==> config.mk <==
export PLATFORM = asap7
export DESIGN_NAME = decoder_2to4
export DESIGN_NICKNAME = d
export VERILOG_FILES = /design/src/rtl/decoder_2to4.sv
export SDC_FILE = /design/constraint.sdc
export NUM_CORES = 1
export LEC_CHECK = 0
export ABC_AREA = 0
export BUFFER_PORTS_ARGS = -buffer_cell BUFx2_ASAP7_75t_R
export CAP_MARGIN = 25
export CORE_AREA = 1 1 5.1 5.3
export CORNER = BC
export DETAILED_ROUTE_END_ITERATION = 8
export DIE_AREA = 0 0 6.1 6.3
export GPL_ROUTABILITY_DRIVEN = 0
export GPL_TIMING_DRIVEN = 1
export MAX_ROUTING_LAYER = M5
export SYNTH_ARGS = -nofsm -noshare
export SYNTH_HDL_FRONTEND = slang
export SYNTH_SLANG_ARGS = --single-unit
==> constraint.sdc <==
# times in ps, capacitances in fF
create_clock -name clk -period 140 [get_ports clk]
set_input_delay 42 -clock clk [delete_from_list [all_inputs] [get_ports clk]]
set_output_delay 42 -clock clk [all_outputs]
set_load 5 [all_outputs]
==> src/rtl/decoder_2to4.sv <==
// ----------------------------------------------------------------------------
// decoder_2to4
//
// Registered 2-to-4 binary decoder. A 2-bit select code is converted into a
// 4-bit one-hot word (one-cold when ACTIVE_LOW=1) and captured on the rising
// clock, so downstream logic sees a glitch-free value one cycle after the
// code is sampled. A new code may be applied every cycle.
//
// Parameters:
//   ACTIVE_LOW  0: asserted output bit is 1, idle level is 0000.
//               1: asserted output bit is 0, idle level is 1111.
//
// Ports:
//   clk          rising-edge clock
//   rst          synchronous, active-high reset (priority over en)
//   input_bits   binary select code
//   en           decode enable; when low both outputs hold
//   output_bits  registered decoded word
//   out_valid    high once output_bits holds a decode of a sampled code
// ----------------------------------------------------------------------------
module decoder_2to4 #(
   parameter bit ACTIVE_LOW = 1'b0
) (
   input  logic       clk,
   input  logic       rst,
   input  logic [1:0] input_bits,
   input  logic       en,
   output logic [3:0] output_bits,
   output logic       out_valid
);

   // Level of every output bit when nothing is asserted.
   localparam logic [3:0] IDLE_LEVEL = ACTIVE_LOW ? 4'b1111 : 4'b0000;

   logic [3:0] one_hot;
   logic       code_known;
   logic [3:0] next_bits;

   // The default arm only matters for an unknown select code in simulation:
   // it yields the idle level and marks the result invalid. For synthesis
   // the four explicit arms already cover every code.
   always_comb begin
      one_hot    = '0;
      code_known = 1'b1;
      case (input_bits)
         2'b00:   one_hot = 4'b0001;
         2'b01:   one_hot = 4'b0010;
         2'b10:   one_hot = 4'b0100;
         2'b11:   one_hot = 4'b1000;
         default: begin
            one_hot    = '0;
            code_known = 1'b0;
         end
      endcase
   end

   always_comb begin
      next_bits = IDLE_LEVEL;
      if (code_known) begin
         next_bits = ACTIVE_LOW ? ~one_hot : one_hot;
      end
   end

   always_ff @(posedge clk) begin
      if (rst) begin
         output_bits <= IDLE_LEVEL;
         out_valid   <= 1'b0;
      end else if (en) begin
         output_bits <= next_bits;
         out_valid   <= code_known;
      end
   end

endmodule

==> Word level (Yosys, flattened, before mapping) <==
Cells that the tools add are included.
W data, S select, Z words.
{ "totals": {"register_bits": 5, "latchBits": 0, "ramBits": 0, "mem_bits_ro": 0, "inputBits": 5, "output_inout_bits": 5, "elab_cells": 7, "mem_count": 0} }
{ "classes": {"n_addsub": 0, "multipliers": 0, "div": 0, "order_cmp": 0, "n_eq_ne": 3, "shift": 0, "mux": 1, "n_bitwise": 0, "n_reduce_logical": 1} }
{ "op_table": {"columns": ["cell", "n"], "rows": [
  ["$pmux W4 S4", 1],
  ["$eq A2 B2 Y1 const B", 2],
  ["$eq A2 B1 Y1 const B", 1],
  ["$logic_not A2 Y1", 1]
]} }

==> Longest topological paths before layout <==
{ "logic_depth": {"depth_word": 2, "ltp_mapped": 3, "depth_no_buf": 3} }

==> Worst setup path before layout <==
No wires, ideal clock.
{ "synth_path": {"path_kind": "reg2out", "from": "register out_valid", "to": "output out_valid", "arrival_ps": 51.3, "t_required_ps": 98.0, "path_slack_ps": 46.7, "path_stages_with_launch": 2, "n_path_buf": 0, "cell_sequence": "DFFHQNx1 INVx1"} }
{ "synth_lines": {"columns": ["element", "line", "source"], "rows": [
  ["from (decl)", "29", "output logic out_valid"],
  ["from (signal assigned)", "70", "out_valid <= code_known;"]
]} }
No word-level cell between the ends.

==> Worst setup path in the final report <==
{ "layout_path": {"from": "register output_bits[2]", "to": "output output_bits[2]"} }
{ "layout_lines": {"columns": ["element", "line", "source"], "rows": [
  ["from (decl)", "28", "output logic [3:0] output_bits,"],
  ["from (signal assigned)", "69", "output_bits <= next_bits;"]
]} }
No word-level cell between the ends.

==> results by group <==
STA
  – RSZ-0062 raised after global routing: no
  – Least-Margin Pin Slew: 19.4 ps
  – Final Critical Period: 132 ps
  – Period utilization: 0.942
  – Clock Skews: 0 ps
  – Fin Setup TNS: 0 ps
  – # setup viols final: 0
  – Max-slew violations: 0
  – Max Freq: 7580 MHz
  – Final Hold Fails: 0
  – Slew margin rel.: 0.939

GRT
  – GR Util All Layers: 0.0298
  – Vias in the first global route: 242
  – Global-route wire length before repair: 99 microns
  – Largest net degree at the start of global routing: 7
  – Congestion Overflow GR: 0

Clock network
  – Worst skew pair latency: 26 ps
  – CTS clk-pin slew, worst paths: 9 ps
  – Cts bufs inserted: 3
  – H-Tree Level Count: 1
  – CTS tree: done
  – Root Driver: BUFx2
  – Sink Count: 5
  – Setup bufs post-CTS: 0
  – Clk buf depth: 2
  – Resized Gates After CTS: 0
  – CTS Hold Bufs: 0

Power and ir drop
  – Power Density: 29700 nW/um^2
  – Sequential share of power: 0.420
  – Sw frac: 0.251
  – Combinational power share: 0.144
  – Sw power: 0.0000344 W
  – P_int: 0.000103 W
  – Static Leak: 2.32 nW
  – VDD IR max: 0.00404 V
  – Clk pwr share: 0.435

Synthesis
  – Post-Syn Area: 2.80 sq um
  – #FFs+latches synth: 5
  – Yosys cell types: 9
  – Syn Nets: 26
  – Sequential share of the synthesized area: 0.521
  – Yosys warns: 1
  – Cell count after synthesis: 21
  – Synth Area per Inst: 0.133 sq um

Worst setup path
  – Critical path fanouts, max: 2
  – Path depth of the worst reg2reg path: 2
  – Worst setup path startpoint: output_bits[2]
  – CP required: 98 ps
  – R2R Path Start: output_bits[0]
  – FF-to-FF setup slack: 71 ps
  – Setup crit end kind: output pin
  – RR Endpoint: output_bits[0]
  – Critical path arrival: 90 ps
  – Critical Path Source Type: flop
  – Type of the worst setup path: reg -> out
  – Worst setup path endpoint: output_bits[2]

Final layout
  – ANT cells: 0
  – Commonest cells after routing, fill and taps aside: BUFx2 (13), INVx1 (5), DFFHQNx1 (5)
  – Fin cells: 64
  – Commonest non-fill, non-tap cell in the layout: BUFx2
  – Design area: 4.62 sq um
  – Net count, final: 40
  – Area grow syn2layout: 65.1%
  – Share of cells above drive strength 1: 0.529

Route
  – Routed M2 length: 17 microns
  – Routed WL per cell: 0.859 microns
  – Initial drt markers: 0
  – DRT antenna net count: 0
  – M3 wire length: 23 microns
  – Vias/cell: 3.56
  – Via count: 228
  – Residual DRC: 0
  – Wirelength, routed: 55 microns
  – DRT Pass-1 Iters: 1
  – WL M4: 10 microns

Floorplanning
  – Core Box Area: 16.4 sq um
  – Starting Density: 0.171
  – Die X-Extent: 6.10 microns
  – Die height: 6.30 microns
  – # rows: 15
  – Die Footprint: 38.4 sq um
  – IO Pins: 10

Place
  – Buffers on Ports: 9
  – Placed Instances: 60
  – Placed cell area: 4.33 sq um
  – Dpl hpwl: 44.4 microns

Job
  – Max cap viols: 0

Min path
  – Hold path startpoint: en
  – Worst min path class: in -> reg

Outcome
  – Status: complete, no violations
final cells by class:
type,count,area [sq um]
timing repair buffer,9,0.656
clock buffer,4,0.292
fill,92,11.8
inverter,7,0.365
multi-input combinational,9,0.977
sequential,5,1.46
tap,30,0.875
stage by stage:
| step | hold WS, ps | worst slack (ps) | util | power [W] |
|---|---|---|---|---|
| after global routing | 33.8 | 3.56 | 0.282 | 0.000141 |
| after CTS | 34.2 | 7.23 | 0.282 | 0.000138 |
| after floorplan | 47.0 | 46.7 | - | 0.0000712 |
| after detailed placement | 46.1 | 27.8 | 0.264 | 0.0000789 |
| after global placement | 45.7 | 27.8 | 0.264 | 0.0000788 |
| final | 34.4 | 8.10 | 0.282 | 0.000137 |
power by group through the flow:
stage	Clock [W]	Sequential, W	Combinational, W
5_1_grt	0.0000628	0.0000577	0.0000208
3_5_place_dp	0	0.0000589	0.0000199
6_report	0.0000597	0.0000577	0.0000198
4_1_cts	0.0000606	0.0000576	0.0000200
3_3_place_gp	0	0.0000589	0.0000199
2_1_floorplan	0	0.0000589	0.0000123
registers in the layout, indices dropped and copies added (netlist names):
name         cells
out_valid        1
output_bits      4
logic make-up (layout without fill, tap and decap cells):
| family | count (synthesis) | count (layout) | synth area share |
|---|---|---|---|
| compound gates | 5 | 5 | 0.203 |
| buf+inv | 7 | 20 | 0.130 |
| flops | 5 | 5 | 0.521 |
| simple gates | 4 | 4 | 0.146 |
cells in the mapped netlist:
cell type  number  area, sq um
INVx4           1       0.0875
NOR2x1          2        0.175
OA21x2          1        0.102
AND2x4          1        0.146
DFFHQNx1        5         1.46
AO32x1          4        0.467
INVx2           1       0.0583
INVx1           5        0.219
AND2x2          1       0.0875
per-layer routing:
layer	vias to the layer above	track usage	share of wire
M7	-	-	0
M6	0	-	0
M5	0	0.0141	0.055
M4	7	0.0321	0.18
M3	17	0.0317	0.42
M2	110	0.0400	0.31
M1	94	-	-
critical path, cell delays in order, from the launching register on:
cell      delay, ps
DFFHQNx1         35
INVx1             8
BUFx2            20
worst min path at each step:
stage,end,cells after the start
2_1_floorplan,out_valid,2
3_3_place_gp,out_valid,2
3_5_place_dp,out_valid,2
4_1_cts,out_valid,2
5_1_grt,out_valid,2
6_report,out_valid,2
No activity file was read; power rests on OpenSTA's default activity.
